===== src/rtl/riscv_pkg.sv =====
// Shared constants and types for the RISC-V fetch front end.
package riscv_pkg;

  localparam int unsigned XLEN = 32;
  localparam logic [XLEN-1:0] RESET_PC = 32'h0000_0000;
  // addi x0, x0, 0
  localparam logic [XLEN-1:0] INSTR_NOP = 32'h0000_0013;

  typedef enum logic [1:0] {
    FETCH = 2'd0,
    WAIT  = 2'd1,
    VALID = 2'd2
  } fetch_state_t;

endpackage


===== src/rtl/pc_fetch_unit_if.sv =====
// Instruction-memory request/response bus plus the fetch-to-decode handshake.
// master = fetch unit, slave = memory / decode side.
interface pc_fetch_unit_if #(
  parameter int unsigned XLEN = riscv_pkg::XLEN
);

  logic            imem_req;
  logic [XLEN-1:0] imem_addr;
  logic            imem_gnt;
  logic            imem_rvalid;
  logic [XLEN-1:0] imem_rdata;

  logic            if_valid;
  logic            id_ready;
  logic [XLEN-1:0] if_instr;
  logic [XLEN-1:0] if_pc;
  logic [XLEN-1:0] if_pc_plus4;

  modport master (
    output imem_req, imem_addr,
    input  imem_gnt, imem_rvalid, imem_rdata,
    output if_valid, if_instr, if_pc, if_pc_plus4,
    input  id_ready
  );

  modport slave (
    input  imem_req, imem_addr,
    output imem_gnt, imem_rvalid, imem_rdata,
    input  if_valid, if_instr, if_pc, if_pc_plus4,
    output id_ready
  );

endinterface


===== src/rtl/pc_next_sel.sv =====
// Next-PC candidate generation: sequential PC+4 versus the aligned
// branch/jump target, selected by the execute-stage redirect.
module pc_next_sel #(
  parameter int unsigned XLEN = riscv_pkg::XLEN
) (
  input  logic [XLEN-1:0] pc,
  input  logic            branch,
  input  logic            zero,
  input  logic            jump,
  input  logic [XLEN-1:0] br_target,
  output logic [XLEN-1:0] pc_plus4,
  output logic            redirect,
  output logic [XLEN-1:0] next_pc
);

  // Candidate select; the target's low two bits are discarded.
  always_comb begin
    pc_plus4 = pc + XLEN'(4);
    redirect = jump | (branch & zero);
    next_pc  = redirect ? {br_target[XLEN-1:2], 2'b00} : pc_plus4;
  end

endmodule


===== src/rtl/pc_fetch_unit.sv =====
// Program counter and instruction fetch front end. Issues one memory
// request at a time, presents each returned word to decode, and discards
// responses that were overtaken by a redirect.
module pc_fetch_unit #(
  parameter int unsigned     XLEN     = riscv_pkg::XLEN,
  parameter logic [XLEN-1:0] RESET_PC = riscv_pkg::RESET_PC
) (
  input  logic                clk,
  input  logic                rst_n,
  input  logic                branch,
  input  logic                zero,
  input  logic                jump,
  input  logic [XLEN-1:0]     br_target,
  pc_fetch_unit_if.master     bus
);

  import riscv_pkg::*;

  fetch_state_t    state_q, state_d;
  logic [XLEN-1:0] pc_q, pc_d;
  logic [XLEN-1:0] fetch_addr_q, fetch_addr_d;
  logic            kill_q, kill_d;
  logic [XLEN-1:0] instr_q, instr_d;
  logic [XLEN-1:0] if_pc_q, if_pc_d;
  logic [XLEN-1:0] if_pc_plus4_q, if_pc_plus4_d;

  logic [XLEN-1:0] pc_plus4;
  logic [XLEN-1:0] next_pc;
  logic            redirect;

  // fetch_addr is the base: in VALID it equals if_pc, so pc_plus4 is if_pc + 4.
  pc_next_sel #(
    .XLEN (XLEN)
  ) u_pc_next_sel (
    .pc        (fetch_addr_q),
    .branch    (branch),
    .zero      (zero),
    .jump      (jump),
    .br_target (br_target),
    .pc_plus4  (pc_plus4),
    .redirect  (redirect),
    .next_pc   (next_pc)
  );

  // Fetch sequencing, kill tracking and decode-register capture.
  always_comb begin
    state_d       = state_q;
    pc_d          = pc_q;
    fetch_addr_d  = fetch_addr_q;
    kill_d        = kill_q;
    instr_d       = instr_q;
    if_pc_d       = if_pc_q;
    if_pc_plus4_d = if_pc_plus4_q;

    if (redirect) begin
      pc_d = next_pc;
    end

    unique case (state_q)
      FETCH: begin
        // Address stays put until granted; the stale response is dropped later.
        if (redirect) begin
          kill_d = 1'b1;
        end
        if (bus.imem_gnt) begin
          state_d = WAIT;
        end
      end
      WAIT: begin
        if (bus.imem_rvalid) begin
          if (kill_q || redirect) begin
            kill_d       = 1'b0;
            fetch_addr_d = redirect ? next_pc : pc_q;
            state_d      = FETCH;
          end else begin
            instr_d       = bus.imem_rdata;
            if_pc_d       = fetch_addr_q;
            if_pc_plus4_d = pc_plus4;
            state_d       = VALID;
          end
        end else if (redirect) begin
          kill_d = 1'b1;
        end
      end
      VALID: begin
        // Redirect wins over id_ready; next_pc already encodes that priority.
        if (redirect || bus.id_ready) begin
          pc_d         = next_pc;
          fetch_addr_d = next_pc;
          state_d      = FETCH;
        end
      end
      default: begin
        state_d = FETCH;
      end
    endcase
  end

  // State registers with asynchronous reset.
  always_ff @(posedge clk or negedge rst_n) begin
    if (!rst_n) begin
      state_q       <= FETCH;
      pc_q          <= RESET_PC;
      fetch_addr_q  <= RESET_PC;
      kill_q        <= 1'b0;
      instr_q       <= XLEN'(INSTR_NOP);
      if_pc_q       <= RESET_PC;
      if_pc_plus4_q <= RESET_PC + XLEN'(4);
    end else begin
      state_q       <= state_d;
      pc_q          <= pc_d;
      fetch_addr_q  <= fetch_addr_d;
      kill_q        <= kill_d;
      instr_q       <= instr_d;
      if_pc_q       <= if_pc_d;
      if_pc_plus4_q <= if_pc_plus4_d;
    end
  end

  // Request is masked while reset is held so the bus is quiet during reset.
  always_comb begin
    bus.imem_req    = rst_n && (state_q == FETCH);
    bus.imem_addr   = fetch_addr_q;
    bus.if_valid    = (state_q == VALID);
    bus.if_instr    = instr_q;
    bus.if_pc       = if_pc_q;
    bus.if_pc_plus4 = if_pc_plus4_q;
  end

endmodule


===== src/flat_wrapper.sv =====
// flat-port wrapper written by rule: the top's interface ports become plain ports
module pc_fetch_unit_flat import riscv_pkg::*;
#(
  parameter int unsigned     XLEN     = riscv_pkg::XLEN,
  parameter logic [XLEN-1:0] RESET_PC = riscv_pkg::RESET_PC
)
  (clk, rst_n, branch, zero, jump, br_target, bus_imem_req, bus_imem_addr, bus_imem_gnt, bus_imem_rvalid, bus_imem_rdata, bus_if_valid, bus_if_instr, bus_if_pc, bus_if_pc_plus4, bus_id_ready);
  pc_fetch_unit_if #(.XLEN(XLEN)) bus_i ();
  input  logic clk;
  input  logic rst_n;
  input  logic branch;
  input  logic zero;
  input  logic jump;
  input  logic [XLEN-1:0] br_target;
  output wire logic [$bits(bus_i.imem_req)-1:0] bus_imem_req;
  output wire logic [$bits(bus_i.imem_addr)-1:0] bus_imem_addr;
  input wire logic [$bits(bus_i.imem_gnt)-1:0] bus_imem_gnt;
  input wire logic [$bits(bus_i.imem_rvalid)-1:0] bus_imem_rvalid;
  input wire logic [$bits(bus_i.imem_rdata)-1:0] bus_imem_rdata;
  output wire logic [$bits(bus_i.if_valid)-1:0] bus_if_valid;
  output wire logic [$bits(bus_i.if_instr)-1:0] bus_if_instr;
  output wire logic [$bits(bus_i.if_pc)-1:0] bus_if_pc;
  output wire logic [$bits(bus_i.if_pc_plus4)-1:0] bus_if_pc_plus4;
  input wire logic [$bits(bus_i.id_ready)-1:0] bus_id_ready;
  assign bus_imem_req = bus_i.imem_req;
  assign bus_imem_addr = bus_i.imem_addr;
  assign bus_i.imem_gnt = bus_imem_gnt;
  assign bus_i.imem_rvalid = bus_imem_rvalid;
  assign bus_i.imem_rdata = bus_imem_rdata;
  assign bus_if_valid = bus_i.if_valid;
  assign bus_if_instr = bus_i.if_instr;
  assign bus_if_pc = bus_i.if_pc;
  assign bus_if_pc_plus4 = bus_i.if_pc_plus4;
  assign bus_i.id_ready = bus_id_ready;
  pc_fetch_unit #(.XLEN(XLEN), .RESET_PC(RESET_PC)) u_core (.clk(clk), .rst_n(rst_n), .branch(branch), .zero(zero), .jump(jump), .br_target(br_target), .bus(bus_i));
endmodule

===== config.mk =====
export PLATFORM = ihp-sg13g2
export DESIGN_NAME = pc_fetch_unit_flat
export DESIGN_NICKNAME = d
export VERILOG_FILES = /design/src/rtl/riscv_pkg.sv /design/src/rtl/pc_fetch_unit_if.sv /design/src/rtl/pc_next_sel.sv /design/src/rtl/pc_fetch_unit.sv /design/src/flat_wrapper.sv
export SDC_FILE = /design/constraint.sdc
export NUM_CORES = 1
export LEC_CHECK = 0
export BUFFER_PORTS_ARGS = -buffer_cell sg13g2_buf_4
export CAP_MARGIN = 20
export CORE_UTILIZATION = 35
export DETAILED_ROUTE_END_ITERATION = 8
export MAX_ROUTING_LAYER = Metal4
export SETUP_SLACK_MARGIN = 0.2
export SLEW_MARGIN = 25
export SYNTH_ARGS = -nofsm -noshare
export SYNTH_HDL_FRONTEND = slang
export SYNTH_SLANG_ARGS = --single-unit

===== constraint.sdc =====
create_clock -name clk -period 1.4 [get_ports clk]
set_input_delay 0.21 -clock clk [delete_from_list [all_inputs] [get_ports clk]]
set_output_delay 0.21 -clock clk [all_outputs]
set_load 0.01 [all_outputs]

==> results of run 1 <==
## worst max path at each step
| stage | from | to | depth (start not counted) |
|---|---|---|---|
| 6_report | u_core.bus.imem_addr[12] | u_core.pc_q[27] | 8 |
| 2_1_floorplan | u_core.bus.imem_addr[4] | u_core.bus.if_pc_plus4[28] | 8 |
| 3_5_place_dp | u_core.bus.imem_addr[6] | u_core.bus.imem_addr[10] | 5 |
| 3_3_place_gp | u_core.bus.imem_addr[6] | u_core.bus.imem_addr[10] | 5 |
| 5_1_grt | u_core.bus.imem_addr[12] | u_core.pc_q[27] | 8 |
| 4_1_cts | u_core.bus.imem_addr[12] | u_core.pc_q[27] | 7 |
## flip-flops by register name, indices dropped and copies added, names as in the netlist
register,cells
u_core.bus.if_instr,32
u_core.bus.if_pc,30
u_core.bus.if_pc_plus4,32
u_core.bus.imem_addr,32
u_core.kill_q,1
u_core.pc_q,32
u_core.state_q,2
## routing by layer
| metal | wire length [um] | global-route usage | vias up |
|---|---|---|---|
| Metal5 | 0 | - | - |
| Metal4 | 1280 | 0.000306 | 0 |
| Metal3 | 17200 | 0.139 | 209 |
| Metal2 | 19400 | 0.207 | 3397 |
| Metal1 | - | - | 3769 |
## worst reg2reg max path: cells and delay by family, from the launching register on
family	cells	stage delay [ns]
flip-flops	1	0.20
AND/OR/NAND/NOR	3	0.49
AO/OA/AOI/OAI	2	0.20
buffers and inverters	3	0.31
## cell type report
| class | count | area (um2) | share of cell area |
|---|---|---|---|
| sequential | 161 | 7920 | 0.369 |
| timing repair buffer | 455 | 6000 | 0.280 |
| multi-input combinational | 529 | 5840 | 0.273 |
| clock buffer | 53 | 1530 | 0.0715 |
| inverter | 22 | 127 | 0.00593 |
| clock inverter | 1 | 5.44 | 0.000254 |
## synthesized netlist by cell type, types with 3 or more instances
cell	count	area share
sg13g2_a21o_1	20	0.017
sg13g2_dfrbpq_1	161	0.54
sg13g2_inv_1	22	0.0082
sg13g2_or3_1	3	0.0026
sg13g2_a21oi_1	52	0.032
sg13g2_a22oi_1	21	0.016
sg13g2_nand2_1	67	0.033
sg13g2_a221oi_1	12	0.012
sg13g2_buf_2	23	0.014
sg13g2_nand4_1	22	0.016
sg13g2_xnor2_1	18	0.018
sg13g2_nor2b_1	4	0.0025
sg13g2_nand2b_1	4	0.0025
sg13g2_nand3b_1	4	0.0035
sg13g2_o21ai_1	81	0.051
sg13g2_and3_1	6	0.0052
sg13g2_and4_1	4	0.0040
sg13g2_buf_4	15	0.015
sg13g2_and2_1	23	0.014
sg13g2_mux2_1	68	0.085
sg13g2_nor2_1	51	0.025
sg13g2_xor2_1	7	0.0070
sg13g2_nor3_1	9	0.0056
sg13g2_buf_8	6	0.0097
sg13g2_nor4_1	7	0.0052
sg13g2_or2_1	3	0.0019
sg13g2_nand3_1	35	0.022
sg13g2_buf_1	37	0.018
sg13g2_nor4_2	3	0.0045
## layout by cell type, fill, tap and decap left out, types with 4 or more instances in the layout
| cell type | netlist | routed |
|---|---|---|
| sg13g2_buf_4 | 15 | 215 |
| sg13g2_dfrbpq_1 | 161 | 145 |
| sg13g2_buf_1 | 37 | 143 |
| sg13g2_o21ai_1 | 81 | 81 |
| sg13g2_buf_8 | 6 | 71 |
| sg13g2_mux2_1 | 68 | 68 |
| sg13g2_nand2_1 | 67 | 64 |
| sg13g2_a21oi_1 | 52 | 46 |
| sg13g2_nor2_1 | 51 | 43 |
| sg13g2_buf_2 | 23 | 43 |
| sg13g2_nand3_1 | 35 | 35 |
| sg13g2_buf_16 | 0 | 25 |
| sg13g2_nand4_1 | 22 | 22 |
| sg13g2_inv_1 | 22 | 21 |
| sg13g2_and2_1 | 23 | 21 |
| sg13g2_a22oi_1 | 21 | 21 |
| sg13g2_a21o_1 | 20 | 20 |
| sg13g2_xnor2_1 | 18 | 18 |
| sg13g2_dfrbpq_2 | 0 | 16 |
| sg13g2_a221oi_1 | 12 | 12 |
| sg13g2_dlygate4sd3_1 | 0 | 11 |
| sg13g2_nor2_2 | 1 | 9 |
| sg13g2_xor2_1 | 7 | 7 |
| sg13g2_a21oi_2 | 1 | 7 |
| sg13g2_nor4_2 | 3 | 7 |
| sg13g2_nor3_1 | 9 | 7 |
| sg13g2_and3_1 | 6 | 6 |
| sg13g2_nand3b_1 | 4 | 4 |
| sg13g2_nor2b_1 | 4 | 4 |
## cell families (layout without fill, tap and decap cells)
group                  after synthesis  count (layout)  share of synthesized area
buffers and inverters              103             531                     0.0658
multiplexers                        68              68                     0.0848
AO/OA/AOI/OAI                      187             187                      0.129
flip-flops                         161             161                      0.542
AND/OR/NAND/NOR                    249             249                      0.153
XOR/XNOR                            25              25                     0.0250
## repair_timing
item	in CTS	in global routing
hold buffers	6	5
setup buffers	22	39
hold endpoints to repair	6	5
gates resized for setup	55	104
setup endpoints to repair	132	141
pin swaps	41	58
## through the flow
step	setup slack [ns]	std cells	area [um2]	TNS [ns]
finish	0.0628	1221	21400	0
floorplan	0.180	793	14600	0
global route	0.0167	1221	21400	0
detailed placement	-0.0230	1095	18300	-0.0451
CTS	0.113	1177	20400	0
global placement	0.0211	1095	18300	0
## power groups by stage
stage / Sequential (mW) / Clock (mW) / Combinational (mW)
after CTS: 9.15 / 5.04 / 5.01
after global placement: 9.14 / 0 / 4.88
final: 9.14 / 4.99 / 5.17
after floorplan: 9.36 / 0 / 1.96
after detailed placement: 9.19 / 0 / 4.91
after global routing: 9.29 / 5.28 / 5.62
==> summary.md, run 1 <==
The run finished, with violations left. The checks that failed: max-fanout violations. The share of the clock period used by the worst path was 0.955; the data required time at the worst endpoint was 1.63 ns.

Setup slack on the worst reg-to-reg path comes out at 0.06 ns. The floorplan step set the die height to 239 um. Counting along the longest clock path gives a buffer depth of 3. The net count of the finished layout is 1290. Power density over cell area: 901 mW/mm2. The worst min-delay path endpoint was u_core.pc_q[26].

The kind of launch point of the worst setup path was a register. Static timing analysis puts the maximum clock frequency at 0.748 GHz. The slowest stage of the critical path is the sg13g2_and4_1 cell. The pre-antenna-repair detailed-routing pass consisted of 5 iterations.

The logs give 29100 um for the detailed placement HPWL and 793 for the number of standard cells after synthesis. The register area share after synthesis was 0.542; the number of nets produced by synthesis was 865. The combinational fraction of design power came out at 0.268.

Detailed-route wire length: 37800 um. The logs give 0.644 for the weighted congestion at the end of routability-driven global placement and 0 for the initial antenna violation count. The count of endpoints failing hold in the final timing report was 0. Port buffering added 199 buffers.

The routed wirelength normalized by instance count came out at 31.0 um. The normalized max-slew margin is 0.895, and the cell count of the worst reg-to-reg path is 8. The number of library cell types mapped by synthesis is 34, and the internal power of the cells is 14.8 mW.

STA classifies the critical path endpoint as a register. Counting instances, the worst hold path has a depth of 3. All-layer global routing usage: 0.118. The residual DRC count is 0, and the clock-pin slew of the registers on the worst-case setup and hold paths is 0.03 ns.

Clock latency on the worst-skew pair, taken at its later pin, is 0.37 ns. For the number of filler instances in the final layout, the log shows 2218. Among all flip-flop cells after synthesis, the most frequent one is sg13g2_dfrbpq_1.

The start point of the worst hold path was br_target[26]. The largest single stage delay on the critical path is 0.22 ns. The path class of the tightest hold or removal check is in2reg. In this run the standard cell core region covers 0.0408 mm2. During tapcell insertion the tool placed 0 well taps. Counting I/O delays and the setup requirement, the final critical path takes 1.34 ns. Setup repair after global routing could not meet its margin everywhere. The tools report the count of final max-slew check failures as 0.

Counting flops and latches in the post-synthesis netlist gives 161. The run gives 390 as the number of DRC violations after detailed-routing iteration 0. In this run the count of I/O pins placed on the die edge is 202. TritonCTS built the clock tree.

The detailed router placed 7375 vias in this run. Launch point of the worst reg-to-reg path: u_core.bus.imem_addr[12]. The tools report the number of max-fanout violations in the final report as 1. Along the worst path, the maximum fanout reaches 8. Setup violations remaining at the end of the flow were counted as 0.

From synthesis to final layout, the design area changed by 47.3%. Cell at the root of the clock tree: sg13g2_buf_8. The pin count of the biggest net entering global routing was 17. The sequential share of power was 0.474; the data arrival time of the critical path was 1.57 ns. The net switching component of the power came out at 4.51 mW.

The tools report the count of warnings emitted by yosys as 1. The number of antenna diodes in the final layout is 0. Switching share of power: 0.234. At the pin with the least slew margin, the transition time is 0.262 ns. For the starting density of the core, the log shows 0.357. After floorplanning, the core was divided into 53 placement rows. Clock tree synthesis inserted a total of 49 buffers.

The category of the critical setup timing path is reg2reg. The utilization after layout was 0.526. The number of global-route vias before repair was 7398.

The cell area that synthesis handed to floorplanning was 0.0145 mm2. The worst flop-to-flop path endpoint is u_core.pc_q[27]. After layout, the design draws a total of 19.3 mW. VDD sags by at most 15.0 mV. Traced cell by cell, the critical path runs through buf_8 -> nand3_1 -> buf_2 -> nor4_2 -> and4_1 -> buf_8 -> a21oi_2 -> a221oi_1.

The H-tree generated during clock tree synthesis spans 5 levels. Summed over all cells, the static leakage comes to 1410 nW. The clock drives 161 sinks. The tools report the clock skew as 0.00542 ns. The wire length of the first global-routing pass was 54900 um; the number of max-cap violations was 0. Most repeated library cell on the critical path: sg13g2_buf_8.

The width of the die works out to 239 um. Among cell families on the critical path, the largest total delay comes from simple AND/OR/NAND/NOR gates. Each instance of the synthesized netlist takes up on average 18.3 um2. The via density per instance came out at 6.04. The run gives 0.0570 mm2 as the die outline area. Once detail routing completed, the nets flagged for antenna violations numbered 0.

The share of final-layout standard cells stronger than drive strength 1 is 0.334. The tools report the clock network fraction of total power as 0.259. Across all hold checks on the routed design, the worst slack comes to 0.0227 ns. For this run the aggregate overflow at the end of global routing stands at 0.

Together, buffers and inverters on the worst path number 3.
Note: power is estimated with default switching activity, not from simulation.
==> inputs of run 2 (changes only) <==
--- a/config.mk
+++ b/config.mk
@@ -7,7 +7,7 @@
 export LEC_CHECK = 0
 export BUFFER_PORTS_ARGS = -buffer_cell sg13g2_buf_4
 export CAP_MARGIN = 20
-export CORE_UTILIZATION = 35
+export CORE_UTILIZATION = 30
 export DETAILED_ROUTE_END_ITERATION = 8
 export MAX_ROUTING_LAYER = Metal4
 export SETUP_SLACK_MARGIN = 0.2
==> run 2 against run 1 <==
Net effect: the run still ends with max-fanout violations unresolved; die area is 14% higher; largest power group unchanged; routed wire length is 6.5% higher; critical path type unchanged; power is 1.2% higher; critical path depth is 1 lower.
==> summary.md, run 2 (same netlist as run 1, synthesis figures left out) <==
The run finished, with violations left. The checks that failed: max-fanout violations. On the final layout, the worst hold slack is 0.0360 ns. The finished layout holds 1259 standard cells, fillers aside. The boundary pin count was 202.

The run gives 0 as the well-tap cell count. The worst-case register-to-register setup slack was 0.07 ns. Peak ir drop on the vdd network: 49.8 mV. Kind of launch point of the worst setup path: a register.

The run gives 30800 um as the detailed placement HPWL. For the detailed-route wire length, the log shows 40300 um. The critical path in this run is classified as reg2reg. The number of CTS-inserted buffers is 49, and the number of max-cap violations is 0. Worst min-delay path class: in2reg.

Setup violations remaining at the end of the flow were counted as 0. The tools report the cell at the root of the clock tree as sg13g2_buf_8. The count of buffers added on input and output ports is 199. For the utilization after layout, the log shows 0.460. The library cell used most frequently in the layout, excluding fill and tap cells, is sg13g2_buf_4. TritonCTS built the clock tree. The H-tree was split into 5 levels.

Summing all non-filler instances in the final layout gives an area of 0.0218 mm2. The nature of the critical path endpoint is a register. The worst-margin pin slew is 0.274 ns.

The internal power of the cells totals 14.9 mW. The count of endpoints failing hold in the final timing report is 0, and the number of iterations in the first detailed-routing pass is 5. The cell count after placement is 1103. The core region is 0.0474 mm2. Launch point of the worst reg-to-reg path: u_core.bus.imem_addr[12]. At the end of the flow, the number of nets in the layout was 1327. The tools report the initial antenna violation count as 0. Number of global-route vias before repair: 7735.

The logs give 0.0651 mm2 for the die outline area and 0.00587 mm2 for the multi-input combinational cell area. The run gives 0.307 as the starting density of the core. Timing would allow up to 0.749 GHz. Setup repair after global routing could not meet its margin everywhere. For this design the total switching power over the nets is 4.65 mW. In this run, the number of DRC markers left after iteration 0 of detailed routing was 391. After global routing the overflow that remains totals 0. The clock reaches the later pin of the worst-skew pair after 0.38 ns. The switching share of power came out at 0.238. The sink count of the clock tree was 161; the clock network fraction of total power was 0.257.

The data required time at the worst endpoint came out at 1.65 ns. After routing, the total negative slack on setup checks comes to 0 ns. The launch point of the critical path was u_core.bus.imem_addr[12]. The analysis attributes to cell leakage a power of 1810 nW. 0 antenna diodes ended up in the layout. For the finished layout, the period the worst path requires is 1.33 ns. In the final layout, flip-flops and latches occupy 0.00792 mm2. For the clock skew, the log shows 0.0175 ns.

The run gives 1 as the number of max-fanout violations in the final report. The worst register-to-register path ends at u_core.bus.imem_addr[30]. Post-placement cell area: 0.0184 mm2. The detail route stage leaves a number of antenna-violating nets equal to 0. Following the worst setup path forward leads to its endpoint at u_core.bus.imem_addr[30].

In the routed layout, each cell is associated on average with a via count of 5.97. Measured along the x axis, the die boundary spans 255 um. The number of placement rows came out at 57. The share of final-layout standard cells stronger than drive strength 1 was 0.331; the wire length of the first global-routing pass was 58900 um. The number of filler instances in the final layout is 2693. The sequential share of power is 0.468, and the routed wirelength normalized by instance count is 32.0 um. From bottom edge to top edge, the die measures 255 um.

The library cells used most frequently in the layout, excluding fill and tap cells, are 213 x sg13g2_buf_4, 149 x sg13g2_buf_1, 144 x sg13g2_dfrbpq_1, 81 x sg13g2_o21ai_1, 74 x sg13g2_buf_8. The all-layer global routing usage is 0.111. The share of the clock period used by the worst path was 0.953. Power spread over the standard cell area amounts to 897 mW/mm2. The logs give 0 for the count of final max-slew check failures and 17 for the pin count of the biggest net entering global routing.

Combinational fraction of design power: 0.274. The run gives 3 as the maximum clock insertion buffer count. The run gives 0 as the residual DRC count. Along the worst path, the maximum fanout reaches 7. Clock-pin slew was measured on the worst setup and hold paths at 0.03 ns. The data arrival time of the critical path was 1.58 ns; the area added between synthesis and finish was 49.7%. The normalized max-slew margin was 0.891. The weighted congestion at the end of routability-driven global placement is 0.642.

For the total via count after detailed routing, the log shows 7511. The worst register-to-register path has a depth of 7.
-- run 2: cell count changes in the layout (fill, tap and decap cells not counted), moves of 3 or more --
cell and change:
sg13g2_buf_2 +13, sg13g2_buf_1 +6, sg13g2_nor3_1 -4, sg13g2_dlygate4sd3_1 +24
sg13g2_buf_8 +3, sg13g2_buf_16 -6, sg13g2_nor3_2 +4
-- run 2: cell type report --
| type | instances | area share |
|---|---|---|
| clock inverter | 1 | 0.000250 |
| clock buffer | 54 | 0.0708 |
| sequential | 161 | 0.364 |
| multi-input combinational | 529 | 0.269 |
| timing repair buffer | 492 | 0.290 |
| inverter | 22 | 0.00567 |
-- run 2: power groups by stage --
stage               clock network, mW  logic, mW  registers (mW)
finish                           5.02       5.36            9.15
global placement                    0       4.97            9.14
detailed placement                  0       5.01            9.17
CTS                              5.08       5.29            9.16
floorplan                           0       1.96            9.36
global route                     5.30       5.83            9.29
-- run 2: per-stage QoR --
stage / total power, mW / setup WS (ns)
floorplan: 11.3 / 0.180
global placement: 14.1 / 0.0119
detailed placement: 14.2 / -0.137
CTS: 19.5 / 0.118
global route: 20.4 / -0.0218
finish: 19.5 / 0.0655
-- run 2: worst max-delay path: stages (launching register included) --
cell and delay, ns:
sg13g2_dfrbpq_2 0.21, sg13g2_and4_1 0.21, sg13g2_and4_2 0.21, sg13g2_buf_8 0.10, sg13g2_nand4_1 0.15, sg13g2_xor2_1 0.16, sg13g2_buf_1 0.10, sg13g2_o21ai_1 0.07
-- run 2: worst min path at each step --
stage | from | end | slack (ns) | cells after the start
detailed placement | u_core.bus.if_pc_plus4[28] | u_core.bus.if_pc_plus4[28] | 0.28 | 2
global route | bus_imem_rdata[18] | u_core.bus.if_instr[18] | 0.0002 | 2
finish | bus_id_ready | u_core.state_q[1] | 0.04 | 2
floorplan | u_core.state_q[1] | u_core.state_q[0] | 0.28 | 1
CTS | bus_imem_rdata[26] | u_core.bus.if_instr[26] | 0.0002 | 2
global placement | u_core.bus.if_pc_plus4[21] | u_core.bus.if_pc_plus4[21] | 0.28 | 2
-- run 2: what timing repair did --
item | CTS | global route
pin swaps | 65 | 52
gates cloned | 0 | 0
endpoints found under the setup margin | 134 | 136
resized for setup | 74 | 54
hold buffers | 21 | 14
hold endpoints to repair | 21 | 14
setup buffers | 44 | 22
-- run 2: per-layer routing --
layer	vias up	wire length [um]	global-route usage
Metal5	-	0	-
Metal4	0	993	0.000465
Metal3	159	18300	0.131
Metal2	3508	21000	0.196
Metal1	3844	-	-
